**config.mk**
```make
export PLATFORM = ihp-sg13g2
export DESIGN_NAME = prog_counter
export DESIGN_NICKNAME = d
export VERILOG_FILES = /design/src/rtl/prog_counter.sv
export SDC_FILE = /design/constraint.sdc
export NUM_CORES = 1
export LEC_CHECK = 0
export ABC_AREA = 1
export BUFFER_PORTS_ARGS = -buffer_cell sg13g2_buf_4
export CAP_MARGIN = 20
export CORE_AREA = 17 17 138 141
export CTS_CLUSTER_SIZE = 4
export DETAILED_ROUTE_END_ITERATION = 8
export DIE_AREA = 0 0 155 158
export PLACE_DENSITY = 0.69
export SLEW_MARGIN = 20
export SYNTH_ARGS = -nofsm -noshare
export SYNTH_HDL_FRONTEND = slang
export SYNTH_SLANG_ARGS = --single-unit
```
**constraint.sdc**
```tcl
create_clock -name Clk -period 1.54 [get_ports Clk]
set_input_delay 0.308 -clock Clk [delete_from_list [all_inputs] [get_ports Clk]]
set_output_delay 0.308 -clock Clk [all_outputs]
set_load 0.02 [all_outputs]
```
**src/rtl/prog_counter.sv**
```systemverilog
// Fetch-stage program counter: start/run/halt sequencing, three PC save
// registers used as jump targets, and a saturating RUN cycle counter.
module prog_counter #(
    parameter int PC_W       = 10,
    parameter int START_ADDR = 0,
    parameter int CNT_W      = 16
) (
    input  logic             Clk,
    input  logic             Reset,
    input  logic             Start,
    input  logic             Ack,
    input  logic             JumpEqual,
    input  logic             JumpNotEqual,
    input  logic             OffsetEn,
    input  logic [1:0]       PCRegSelect,
    input  logic [7:0]       SaveOffset,
    input  logic             Zero,
    output logic [PC_W-1:0]  ProgCtr,
    output logic             Done,
    output logic             Running,
    output logic [CNT_W-1:0] CycleCount
);

    localparam int AW = (PC_W > 8) ? PC_W : 8;
    localparam logic [PC_W-1:0] START_PC = PC_W'(START_ADDR);

    typedef enum logic [1:0] {
        S_IDLE = 2'd0,
        S_RUN  = 2'd1,
        S_HALT = 2'd2
    } state_t;

    state_t state_q, state_d;

    logic [PC_W-1:0]  pc_q, pc_d;
    logic [PC_W-1:0]  reg1_q, reg1_d;
    logic [PC_W-1:0]  reg2_q, reg2_d;
    logic [PC_W-1:0]  reg3_q, reg3_d;
    logic [CNT_W-1:0] cnt_q, cnt_d;
    logic             done_q, done_d;
    logic             run_q, run_d;

    logic             jump;
    logic             taken;
    logic             sel_any;
    logic [PC_W-1:0]  pc_inc;
    logic [PC_W-1:0]  target;
    logic [AW-1:0]    save_sum;
    logic [PC_W-1:0]  save_val;
    logic [CNT_W-1:0] cnt_inc;

    // je and jne together act as an unconditional jump
    assign jump     = JumpEqual | JumpNotEqual;
    assign taken    = (JumpEqual & JumpNotEqual)
                    | (JumpEqual & Zero)
                    | (JumpNotEqual & ~Zero);
    assign sel_any  = |PCRegSelect;
    assign pc_inc   = pc_q + PC_W'(1);
    assign save_sum = AW'(pc_q) + AW'(1)
                    + (OffsetEn ? AW'(SaveOffset) : AW'(0));
    assign save_val = save_sum[PC_W-1:0];
    assign cnt_inc  = (&cnt_q) ? cnt_q : cnt_q + CNT_W'(1);

    always_comb begin
        case (PCRegSelect)
            2'd2:    target = reg2_q;
            2'd3:    target = reg3_q;
            default: target = reg1_q;
        endcase
    end

    always_ff @(posedge Clk or negedge Reset) begin
        if (!Reset) begin
            state_q <= S_IDLE;
            pc_q    <= START_PC;
            reg1_q  <= '0;
            reg2_q  <= '0;
            reg3_q  <= '0;
            cnt_q   <= '0;
            done_q  <= 1'b0;
            run_q   <= 1'b0;
        end else begin
            state_q <= state_d;
            pc_q    <= pc_d;
            reg1_q  <= reg1_d;
            reg2_q  <= reg2_d;
            reg3_q  <= reg3_d;
            cnt_q   <= cnt_d;
            done_q  <= done_d;
            run_q   <= run_d;
        end
    end

    always_comb begin
        state_d = state_q;
        unique case (state_q)
            S_IDLE: if (!Start) state_d = S_RUN;
            S_RUN: begin
                if (Start)    state_d = S_IDLE;
                else if (Ack) state_d = S_HALT;
            end
            S_HALT: if (Start) state_d = S_IDLE;
            default: state_d = S_IDLE;
        endcase
    end

    always_comb begin
        pc_d   = pc_q;
        reg1_d = reg1_q;
        reg2_d = reg2_q;
        reg3_d = reg3_q;
        cnt_d  = cnt_q;
        done_d = (state_d == S_HALT);
        run_d  = (state_d == S_RUN);
        unique case (state_q)
            S_IDLE: begin
                pc_d  = START_PC;
                cnt_d = '0;
            end
            S_RUN: begin
                if (Start) begin
                    pc_d  = START_PC;
                    cnt_d = '0;
                end else begin
                    cnt_d = cnt_inc;
                    if (!Ack) begin
                        if (taken && sel_any) begin
                            pc_d = target;
                        end else begin
                            pc_d = pc_inc;
                            // spc: save only when no jump is encoded
                            if (!jump && sel_any) begin
                                case (PCRegSelect)
                                    2'd1:    reg1_d = save_val;
                                    2'd2:    reg2_d = save_val;
                                    default: reg3_d = save_val;
                                endcase
                            end
                        end
                    end
                end
            end
            S_HALT: begin
                if (Start) begin
                    pc_d  = START_PC;
                    cnt_d = '0;
                end
            end
            default: begin
                pc_d  = START_PC;
                cnt_d = '0;
            end
        endcase
    end

    assign ProgCtr    = pc_q;
    assign Done       = done_q;
    assign Running    = run_q;
    assign CycleCount = cnt_q;

endmodule

```
==> results by stage, run 1 <==
Power:
- The switching portion of total power is 18.02%.
- The share of power burned in combinational logic is 8.3%.
- The total power draw is 3.914 mW.
- The net switching power figure is ~0.71 mW.
- The maximum resistive drop on vdd is 7.094 mV.
- The internal portion of total power is 3.208 mW.
- In this run, flip-flops and latches consume 57.5% of the power.
- Per report_power, the clock group accounts for ~34% of the total.
- Dividing total power by cell area gives a power density of 501.3 nW/um^2.
- The leakage dissipation is 472.9 nW.

Yosys:
- After synthesis, the netlist uses 26 different library cells.
- The area share of xor/xnor cells in the synthesized design is around 4.3%.
- The post-synth design cell area is approximately 5700 sq um.
- The top cell type by area accounts for around half of the synthesized area.
- The sequential cell area fraction in the yosys report is 50.08%.
- Multiplexer cells account for around 1.9% of the synthesized area.
- The leading area contributor after synthesis is sg13g2_dfrbpq_1.
- The main combinational cell family by area after synthesis is simple AND/OR/NAND/NOR gates.
- The total number of yosys warnings is 1.
- In this run, synthesis produced a sequential element count of 58.
- Summing the areas of all and, or, nand and nor instances in the mapped netlist gives 27.05% of the synthesized area.
- Synthesis produced a netlist with a net count of 407.
- The count of mapped cells out of synthesis is 389.
- In the post-synthesis netlist, the biggest area contributors are sg13g2_dfrbpq_1 (50%), sg13g2_nand2_1 (11%), sg13g2_a21oi_1 (5.3%).
- Summing the areas of all compound-gate instances in the mapped netlist gives 10.65% of the synthesized area.
- The per-instance average area after synthesis is about 15 sq um.

Floorplanning:
- During I/O placement, the number of pins put on the boundary was 46.
- In this run the vertical extent of the chip is 158 microns.
- The core region area is about 15000 sq um.
- The starting density of the core is 38.93%.
- The number of rows in the core area is 32.
- The die covers 24490 sq um.
- The flow inserted 0 tap cells.
- In this run the horizontal extent of the chip is 155 microns.

Drt:
- The via count is approximately 3200.
- Summed over all layers, the routed wires come to roughly 13000 microns.
- The pre-antenna-repair detailed-routing pass consisted of 4 iterations.
- After detailed routing, the average wire length per cell comes to 22.55 microns.
- The routed via count divided by cell count is about 5.6.
- The detail route stage leaves a number of antenna-violating nets equal to 0.
- The violation count after the first detailed-routing iteration is about 240.
- The DRC violation count after routing is 0.

GRT:
- The via count of the first global-routing pass came to 3032.
- The overall routing resource usage is 7.184%.
- The overall overflow remaining after global route is 0.
- The number of antenna violations at the first check in global routing is 0.
- The first-pass GRT wire length is 19680 microns.
- Entering global routing, the biggest net connects 17 pins.

Timing:
- On the final layout, the worst clock skew is ~7.2 ps.
- After layout, the worst setup slack is -175.6 ps.
- Measured against its own limit, the worst slew margin works out to 89.55%.
- Setup repair after global routing could not meet its margin everywhere.
- The slew of the pin with the lowest slew margin is 262.0 ps.
- The final critical path time including I/O delays and setup is between 1500 and 2000 ps.
- Setup violations remaining at the end of the flow were counted as 21.
- The number of max-fanout violations in the final report is 1.
- The number of max-slew violations in the final report is 0.
- The highest clock rate is 582.9 MHz.
- In the finished design, the share of the clock period the worst path needs comes to 111.4%.
- The hold violation total from the final report is 0.
- In the final timing run, aggregate negative setup slack is -2521 ps.

CTS:
- The total number of clock tree sinks is 58.
- After clock tree synthesis, the flow added hold-fix buffers numbering 0.
- TritonCTS built the clock tree.
- The total CTS buffers is 17.
- In this run the clock root is driven by a sg13g2_buf_4.
- The clock-pin slew on the worst setup and hold paths is 30 ps.
- The clock reaches the later pin of the worst-skew pair after 330 ps.
- The number of H-tree branching levels is 4.
- In this run the deepest clock path goes through 2 buffers.

Placement:
- The post-place instance area is 6909 sq um.
- The count of buffers added on input and output ports is 45.
- The congestion estimate from routability-driven global placement came to 0.4710.
- The HPWL reported at the end of detailed placement is 9453 microns.
- Before CTS, the worst setup slack after placement is -110.5 ps.

Worst setup path:
- The launching point of the worst reg2reg path is CycleCount[2]$_DFFE_PN0P_.
- For the worst flop-to-flop path, the logic depth is 14.
- STA classifies the critical path startpoint as a register.
- At the worst endpoint, the required time is 1740 ps.
- The worst reg2reg path endpoint is CycleCount[2]$_DFFE_PN0P_.
- The source of the critical timing path is CycleCount[2]$_DFFE_PN0P_.
- The worst setup path is of the reg2reg kind.
- For the worst setup path, the data arrival time is between 1500 and 2000 ps.
- The critical path endpoint category is a register.
- The capturing element of the worst setup path is CycleCount[2]$_DFFE_PN0P_.
- Across all register-to-register paths, the minimum setup slack is -180 ps.
- Of all nets on the critical path, the largest fanout is 8.

Finish:
- The final standard cell area without fillers is 7807 sq um.
- The total number of nets in the final design is between 500 and 600.
- The repair_antennas step left the layout with diodes totalling 0.
- The growth of design area from synthesis to finish is 37.61%.
- The post-route netlist has 24.07% of its cells at a drive strength greater than 1.
- The count of fill cells added during filler insertion is approximately 840.
- The utilization after layout is 53.57%.

Outcome:
- The checks that failed: max-fanout violations, negative setup slack.
- The flow ran to the end, but the final reports show violations.

Job:
- The max-capacitance violation count is 0.

Hold path:
- The type of the tightest min-delay check is in2async.
==> cells in the mapped netlist, drive strengths merged <==
| library cell | instances |
|---|---|
| inv | 44 |
| a21o | 2 |
| and2 | 4 |
| nand3 | 32 |
| mux2 | 6 |
| xor2 | 1 |
| xnor2 | 16 |
| buf | 11 |
| nand3b | 1 |
| dfrbpq | 58 |
| nand4 | 11 |
| o21ai | 28 |
| a21oi | 33 |
| nor2b | 2 |
| nand2b | 8 |
| a221oi | 1 |
| nor3 | 4 |
| nand2 | 86 |
| a22oi | 1 |
| nor2 | 40 |
==> sequential cells by signal (all words and copies together) (netlist names) <==
register and cells:
state_q 1, reg3_q 10, Done 1, reg1_q 10
ProgCtr 10, reg2_q 10, CycleCount 16
==> worst min path at each step <==
stage / start / end / slack (ps) / cells past startpoint
floorplan: reg2_q[1]$_DFFE_PN0P_ / reg2_q[1]$_DFFE_PN0P_ / 270 / 2
global placement: reg2_q[1]$_DFFE_PN0P_ / reg2_q[1]$_DFFE_PN0P_ / 280 / 2
detailed placement: reg2_q[1]$_DFFE_PN0P_ / reg2_q[1]$_DFFE_PN0P_ / 280 / 2
CTS: Reset / reg1_q[5]$_DFFE_PN0P_ / 180 / 1
global route: Reset / reg2_q[7]$_DFFE_PN0P_ / 160 / 1
finish: Reset / reg2_q[7]$_DFFE_PN0P_ / 190 / 1
==> worst max-delay path, stage by stage, from the launching register on <==
cell and delay (ps):
sg13g2_dfrbpq_2 180, sg13g2_nand3_1 110, sg13g2_nor2_2 100, sg13g2_nand3_1 150, sg13g2_nor2_2 90, sg13g2_nand3_1 90, sg13g2_nand2b_2 130, sg13g2_nor2_2 60
sg13g2_nand3_1 120, sg13g2_nor2_2 90, sg13g2_nand2_2 60, sg13g2_nor3_2 90, sg13g2_nor2_2 90, sg13g2_buf_8 110, sg13g2_o21ai_1 90
==> per-stage QoR <==
| stage | cells | hold slack, ps |
|---|---|---|
| after floorplan | 389 | 268.0 |
| after global placement | 502 | 282.0 |
| after detailed placement | 502 | 284.4 |
| after CTS | 555 | 179.8 |
| after global routing | 565 | 164.9 |
| final | 565 | 189.7 |
==> final cells by class <==
type | count | area, sq um | share of cell area, %
clock buffers | 26 | 457.2 | 5.856
clock inverters | 6 | 32.66 | 0.4183
inverters | 44 | 243.1 | 3.114
multi-input cells | 276 | 2640 | 33.81
flip-flops and latches | 58 | 2852 | 36.53
repair buffers | 155 | 1582 | 20.26
==> metal layers <==
metal / track usage, % / share of wire (%) / up-vias / wire (microns)
Metal4: 0.3628 / 5.8 / 0 / 733
Metal2: 18.43 / 53 / 1427 / 6724
Metal3: 10.93 / 41 / 109 / 5282
Metal5: 0 / 0 / - / 0
Metal1: - / - / 1656 / -
==> logic make-up (layout without fill, tap and decap cells) <==
logic type | count (synthesis) | count (layout)
simple gates | 188 | 188
xor+xnor | 17 | 17
buf+inv | 55 | 231
mux | 6 | 6
flops | 58 | 58
compound gates | 65 | 65
==> cell usage in the layout, fill, tap and decap left out <==
cell             count
sg13g2_nand3_1      32
sg13g2_buf_8        21
sg13g2_buf_2        15
sg13g2_nand4_1      11
sg13g2_nor2_1       26
sg13g2_and2_1        4
sg13g2_buf_1        96
sg13g2_dfrbpq_2      6
sg13g2_a21oi_2       7
sg13g2_nand3b_1      1
sg13g2_nand2_2      18
sg13g2_a22oi_1       1
sg13g2_nor3_2        2
sg13g2_dfrbpq_1     52
sg13g2_o21ai_1      28
sg13g2_nand2_1      68
sg13g2_inv_2         2
sg13g2_xor2_1        1
sg13g2_a21o_1        2
sg13g2_xnor2_1      16
sg13g2_nor3_1        2
sg13g2_nand2b_1      6
sg13g2_a21oi_1      26
sg13g2_nand2b_2      2
sg13g2_buf_4        49
sg13g2_mux2_1        6
sg13g2_nor2_2       14
sg13g2_nor2b_1       2
sg13g2_inv_1        48
sg13g2_a221oi_1      1
==> power by group through the flow <==
stage | registers (mW) | clock network, mW | logic (mW)
floorplan | 2.27 | 0 | 0.159
global placement | 2.27 | 0 | 0.296
detailed placement | 2.27 | 0 | 0.307
CTS | 2.25 | 1.36 | 0.314
global route | 2.26 | 1.44 | 0.362
finish | 2.25 | 1.34 | 0.324
==> timing repair <==
item	4_1_cts	5_1_grt
endpoints found under the hold margin	0	0
pin swaps	15	25
gates resized for setup	15	27
setup endpoints to repair	21	29
setup buffers	21	12
(Power assumes the default switching activity.)
==> inputs of run 2 (changes only) <==
Settings changed: SKIP_LAST_GASP set to 1.
==> results by stage, run 2 (same netlist as run 1, synthesis figures left out) <==
Worst setup path:
- The required time of the worst setup path is 1740 ps (about the same).
- The arrival time reported for the critical path endpoint came to 1900 ps (about the same).
- The critical setup path kind is reg2reg.
- The maximum net fanout on the critical path is 8 (unchanged).
- The launching point of the worst reg2reg path is CycleCount[2]$_DFFE_PN0P_.
- The worst setup path is launched from a register.
- Tracing the worst setup path back leads to its startpoint at CycleCount[2]$_DFFE_PN0P_.
- STA classifies the critical path endpoint as a register.

CTS:
- The clock-pin slew on the worst setup and hold paths is 30 ps (about the same).
- The clock latency on the worst-skew pair is 330 ps (about the same).
- The buffer type at the clock tree root is sg13g2_buf_4.
- The cts-stage hold buffer count is 0 (unchanged).
- The total CTS buffers is 17 (unchanged).
- The CTS tree is done.
- The maximum clock path buffer count is 2 (unchanged).
- The total number of clock tree sinks is 58 (unchanged).
- The number of H-tree branching levels came to 4 (unchanged).

Drt:
- The post-route antenna net violation count is 0 (unchanged).
- The routed via count divided by cell count is 5.641 (-0.16%).
- The routed wirelength normalized by instance count is 22.50 microns (-0.21%).
- The DRC violation count after routing is 0 (unchanged).
- The via count was 3187 (-0.16%).
- The total routed wirelength is 12710 microns (-0.21%).
- The total iterations of the first detailed-routing run is 5 (+1).
- The length of routed wiring on Metal2 is 6744 microns (+0.30%).
- The total Metal3 wirelength after detailed routing is 5249 microns (-0.62%).
- The Metal4 wire length is 719 microns (-1.9%).
- The violation count after the first detailed-routing iteration is 235 (-3.3%).

Timing:
- The highest clock rate is 588.7 MHz (+1.0%).
- The final critical path time including I/O delays and setup is 1699 ps (-17.06 ps).
- The setup TNS is -2277 ps (+243.9 ps).
- The number of max-fanout violations in the final report was 1 (unchanged).
- The final worst-path cycle share was 110.3% (-1.1 points).
- The hold violation total from the final report is 0 (unchanged).
- Setup repair after global routing could not meet its margin everywhere.
- The worst-case headroom to the max-slew limit came to 89.55% (unchanged).
- The worst-case clock skew came to 7.213 ps (+0.004880 ps).
- The post-layout worst setup margin is -158.6 ps (+17.06 ps).
- The number of max-slew violations in the final report is 0 (unchanged).
- The count of final setup violators is 21 (unchanged).
- The slew of the pin with the lowest slew margin is 262.0 ps (unchanged).

GRT:
- The overall routing resource usage was 7.184% (unchanged).
- The number of antenna violations at the first check in global routing came to 0 (unchanged).
- The via count of the first global-routing pass is 3031 (-0.033%).
- The maximum number of pins on one net before global-route repair is 17 (unchanged).
- The overall overflow remaining after global route came to 0 (unchanged).
- The first-pass GRT wire length is 19680 microns (unchanged).

Floorplanning:
- The core region area was 14570 sq um (unchanged).
- The boundary pin count came to 46 (unchanged).
- The number of tap cells added at floorplan is 0 (unchanged).
- The horizontal die dimension is 155 microns (unchanged).
- The starting density of the core is 38.93% (unchanged).
- The number of rows in the core area is 32 (unchanged).
- The die area was 24490 sq um (unchanged).
- The die extent in y came to 158 microns (unchanged).

Placement:
- The HPWL reported at the end of detailed placement came to 9453 microns (unchanged).
- The number of placed cells counting well taps was 502 (unchanged).
- The total of buffers placed on input and output ports came to 45 (unchanged).
- The post-place instance area was 6909 sq um (unchanged).
- The placer's final routability congestion estimate is 0.4710 (unchanged).

Finish:
- The growth of design area from synthesis to finish was 37.51% (about the same).
- The utilization after layout came to 53.54% (about the same).
- The count of fill cells added during filler insertion is 840 (+0.24%).
- The number of diodes added for antenna fixing is 0 (unchanged).
- The fraction of layout cells with a size suffix above 1 is 23.72% (-0.35 points).
- The library cell used most frequently in the layout, excluding fill and tap cells, is sg13g2_buf_1.
- The post-layout instance count excluding filler cells was 565 (unchanged).
- The flip-flop count of the largest register after layout is 16 (unchanged).
- The total number of nets in the final design is 570 (unchanged).
- The final standard cell area without fillers is 7802 sq um (about the same).
- Leaving out fill and tap cells, the most frequent cells in the layout are sg13g2_buf_1 (97), sg13g2_nand2_1 (69), sg13g2_dfrbpq_1 (52), sg13g2_buf_4 (49), sg13g2_inv_1 (48).

Power:
- The power per cell area was 501.7 nW/um^2 (about the same).
- The total power draw came to 3.914 mW (about the same).
- The leakage dissipation is 472.6 nW (about the same).
- The maximum resistive drop on vdd is 7.093 mV (about the same).

Outcome:
- The final reports fail on max-fanout violations, negative setup slack.
- The flow ran to the end, but the final reports show violations.

Hold path:
- The type of the tightest min-delay check is in2async.

Job:
- The max-capacitance violation count is 0 (unchanged).
run 2: cell types whose count changed in the layout (fill, tap and decap cells not counted):
cell            before  now
sg13g2_nand2_2      18   17
sg13g2_nand2_1      68   69
sg13g2_buf_1        96   97
sg13g2_buf_2        15   14
run 2: repair_timing:
action	in CTS	in global routing
pin swaps	15	25
resized for setup	15	25
setup buffers	21	12
setup endpoints to repair	21	29
run 2: cell type report:
type,instances,area (sq um),share of cell area [%]
inverter,44,243.1,3.116
multi-input combinational,276,2636,33.79
timing repair buffer,155,1580,20.26
sequential,58,2852,36.56
clock buffer,26,457.2,5.860
clock inverter,6,32.66,0.4186
run 2: worst max-delay path: stages (launching register included):
cell and delay (ps):
sg13g2_dfrbpq_2 180, sg13g2_nand3_1 110, sg13g2_nor2_2 90, sg13g2_nand3_1 140
sg13g2_nor2_2 90, sg13g2_nand3_1 90, sg13g2_nand2b_2 130, sg13g2_nor2_2 60
sg13g2_nand3_1 120, sg13g2_nor2_2 90, sg13g2_nand2_2 60, sg13g2_nor3_2 90
sg13g2_nor2_2 90, sg13g2_buf_8 110, sg13g2_o21ai_1 80
run 2: final timing paths:
check / to / slack, ps / depth (start not counted)
worst min-delay path: reg2_q[7]$_DFFE_PN0P_ / 190 / 1
min in group Clk: state_q[0]$_DFF_PN0_ / 190 / 4
worst min register to register: reg2_q[1]$_DFFE_PN0P_ / 290 / 2
worst max register to register: CycleCount[2]$_DFFE_PN0P_ / -160 / 14
max in group asynchronous: CycleCount[15]$_DFFE_PN0P_ / 920 / 3
worst max-delay path: CycleCount[2]$_DFFE_PN0P_ / -160 / 14
run 2: where the power goes:
part	switching [mW]	total, mW	internal, mW
Combinational	0.182	0.324	0.142
Sequential	0.0434	2.25	2.21
Clock	0.480	1.34	0.858
Total	0.706	3.91	3.21
run 2: per-layer routing:
| layer | vias up | GRT usage (%) | part of all wire, % |
|---|---|---|---|
| Metal5 | - | 0 | 0 |
| Metal4 | 0 | 0.3628 | 5.7 |
| Metal3 | 104 | 10.93 | 41 |
| Metal2 | 1427 | 18.43 | 53 |
| Metal1 | 1656 | - | - |
run 2: metrics by stage:
step,worst slack [ps],hold slack (ps)
CTS,-73.21,179.8
global placement,-39.70,282.0
global route,-302.6,164.9
floorplan,-206.7,268.0
finish,-158.6,189.5
detailed placement,-110.5,284.4
==> inputs of run 3 (changes only) <==
Settings changed: SKIP_CTS_REPAIR_TIMING set to 1.
==> results by stage, run 3 (same netlist as run 1, synthesis figures left out) <==
Outcome:
- The run finished, with violations left.
- The checks that failed: max-fanout violations, negative setup slack.

Drt:
- The violation count after the first detailed-routing iteration is 204 (-13%).
- The Metal4 wire length is 351 microns (-51%).
- The routed via count divided by cell count is 5.590 (-0.89%).
- The total iterations of the first detailed-routing run is 4 (-1).
- The DRC violation count after routing is 0 (unchanged).
- The length of routed wiring on Metal2 is 6745 microns (about the same).
- The total routed wirelength is 12270 microns (-3.5%).
- The via count is 3058 (-4.0%).
- The total Metal3 wirelength after detailed routing is 5148 microns (-1.9%).
- The routed wirelength normalized by instance count is 22.43 microns (-0.32%).
- The post-route antenna net violation count is 0 (unchanged).

Timing:
- The final critical path time including I/O delays and setup is 1634 ps (-64.39 ps).
- The worst-case headroom to the max-slew limit was 89.19% (-0.36 points).
- The count of final setup violators is 21 (unchanged).
- The post-layout worst setup margin is -94.17 ps (+64.39 ps).
- The number of max-slew violations in the final report came to 0 (unchanged).
- The final worst-path cycle share was 106.1% (-4.2 points).
- The hold violation total from the final report is 0 (unchanged).
- The number of max-fanout violations in the final report was 1 (unchanged).
- Setup repair after global routing could not meet its margin everywhere.
- The setup TNS was -1191 ps (+1086 ps).
- The highest clock rate is 611.9 MHz (+3.9%).
- The worst-case clock skew came to 6.728 ps (-0.4847 ps).
- The slew of the pin with the lowest slew margin came to 271.1 ps (+9.076 ps).
- The worst hold slack is 188.2 ps (-1.282 ps).

Worst setup path:
- The critical path endpoint category is a register.
- The critical setup path kind is reg2reg.
- The maximum net fanout on the critical path is 8 (unchanged).
- The element type at the critical path start is a register.
- The required time of the worst setup path is 1750 ps (about the same).
- The arrival time reported for the critical path endpoint is 1850 ps (-50 ps).

CTS:
- The number of H-tree branching levels is 4 (unchanged).
- The maximum clock path buffer count is 2 (unchanged).
- In this run the clock root is driven by a sg13g2_buf_4.
- The total CTS buffers was 17 (unchanged).
- The clock-pin slew on the worst setup and hold paths is 30 ps (about the same).
- The CTS tree is done.
- The clock latency on the worst-skew pair came to 330 ps (about the same).
- The total number of clock tree sinks came to 58 (unchanged).

Placement:
- The post-place instance area is 6909 sq um (unchanged).
- The number of placed cells counting well taps is 502 (unchanged).
- The placer's final routability congestion estimate is 0.4710 (unchanged).
- The HPWL reported at the end of detailed placement is 9453 microns (unchanged).
- The pre-CTS setup slack was -110.5 ps (unchanged).
- The total of buffers placed on input and output ports is 45 (unchanged).

GRT:
- The overall routing resource usage is 6.933% (-0.25 points).
- The via count of the first global-routing pass is 2923 (-3.6%).
- The number of antenna violations at the first check in global routing is 0 (unchanged).
- The overall overflow remaining after global route is 0 (unchanged).
- The maximum number of pins on one net before global-route repair is 17 (unchanged).
- The first-pass GRT wire length is 19040 microns (-3.3%).

Finish:
- The number of diodes added for antenna fixing is 0 (unchanged).
- The flip-flop count of the largest register after layout is 16 (unchanged).
- The post-layout instance count excluding filler cells is 547 (-3.2%).
- The library cell used most frequently in the layout, excluding fill and tap cells, is sg13g2_buf_1.
- The library cells used most frequently in the layout, excluding fill and tap cells, are sg13g2_buf_1 (84), sg13g2_nand2_1 (71), sg13g2_dfrbpq_1 (52), sg13g2_buf_4 (51), sg13g2_inv_1 (48).
- The count of fill cells added during filler insertion is 845 (+0.60%).
- The total number of nets in the final design is 552 (-3.2%).
- The fraction of layout cells with a size suffix above 1 is 21.76% (-2.0 points).
- The combined flip-flop and latch cell area came to 2852 sq um (unchanged).
- The growth of design area from synthesis to finish is 33.96%.
- The final standard cell area without fillers is 7601 sq um (-2.6%).
- The multi-input combinational cell area came to 2593 sq um (-1.7%).
- The utilization after layout is 52.15% (-1.4 points).

Power:
- The maximum resistive drop on vdd is 7.280 mV (+2.6%).
- The power per cell area was 515.0 nW/um^2 (+2.7%).
- The total power draw came to 3.914 mW (about the same).
- The leakage dissipation is 483.3 nW (+2.3%).

Floorplanning:
- The number of rows in the core area is 32 (unchanged).
- The starting density of the core is 38.93% (unchanged).
- The die extent in y is 158 microns (unchanged).
- The number of tap cells added at floorplan is 0 (unchanged).
- The die area is 24490 sq um (unchanged).
- The horizontal die dimension came to 155 microns (unchanged).
- The core region area was 14570 sq um (unchanged).
- The boundary pin count is 46 (unchanged).

Hold path:
- The worst hold path belongs to the class in2async.

Job:
- The max-capacitance violation count was 0 (unchanged).
## run 3: changes by cell type in the layout (fill, tap and decap cells not counted), moves of 4 or more
cell,before,now
sg13g2_buf_2,14,9
sg13g2_nor2_1,26,31
sg13g2_a21oi_2,7,3
sg13g2_a21oi_1,26,30
sg13g2_nor2_2,14,9
sg13g2_buf_1,97,84
## run 3: final timing paths
| kind | from | to | slack [ps] | depth (start not counted) |
|---|---|---|---|---|
| max | CycleCount[2]$_DFFE_PN0P_ | CycleCount[7]$_DFFE_PN0P_ | -90 | 15 |
| min | Reset | reg2_q[7]$_DFFE_PN0P_ | 190 | 1 |
| max reg2reg | CycleCount[2]$_DFFE_PN0P_ | CycleCount[7]$_DFFE_PN0P_ | -90 | 15 |
| min reg2reg | reg2_q[1]$_DFFE_PN0P_ | reg2_q[1]$_DFFE_PN0P_ | 300 | 2 |
| max in group asynchronous | Reset | CycleCount[15]$_DFFE_PN0P_ | 920 | 3 |
| min in group Clk | Start | state_q[0]$_DFF_PN0_ | 190 | 4 |
## run 3: cell type report
| class | count | share of cell area (%) |
|---|---|---|
| Clock inverter | 6 | 0.4297 |
| Multi-Input combinational cell | 276 | 34.11 |
| Inverter | 44 | 3.199 |
| Sequential cell | 58 | 37.53 |
| Timing Repair Buffer | 137 | 18.72 |
| Clock buffer | 26 | 6.016 |
## run 3: per-layer routing
metal | GRT usage (%) | part of all wire, %
Metal5 | 0 | 0.20
Metal4 | 0.1528 | 2.9
Metal3 | 10.76 | 42
Metal2 | 17.70 | 55
## run 3: critical path: stages (launching register included)
cell             delay, ps
sg13g2_dfrbpq_2        180
sg13g2_nand3_1         110
sg13g2_nor2_2           70
sg13g2_nand3_1         110
sg13g2_nor2_2           90
sg13g2_nand3_1          90
sg13g2_nand2b_2        130
sg13g2_nor2_2           60
sg13g2_nand3_1         120
sg13g2_nor2_2           90
sg13g2_nand2_2          60
sg13g2_nor3_2           90
sg13g2_nor2_2           70
sg13g2_buf_4           120
sg13g2_a21oi_1          70
sg13g2_nor2_1           50
## run 3: power breakdown
part           internal, mW  switching [mW]
Sequential             2.21          0.0436
Clock                 0.858           0.484
Combinational         0.140           0.181
Total                  3.21           0.708
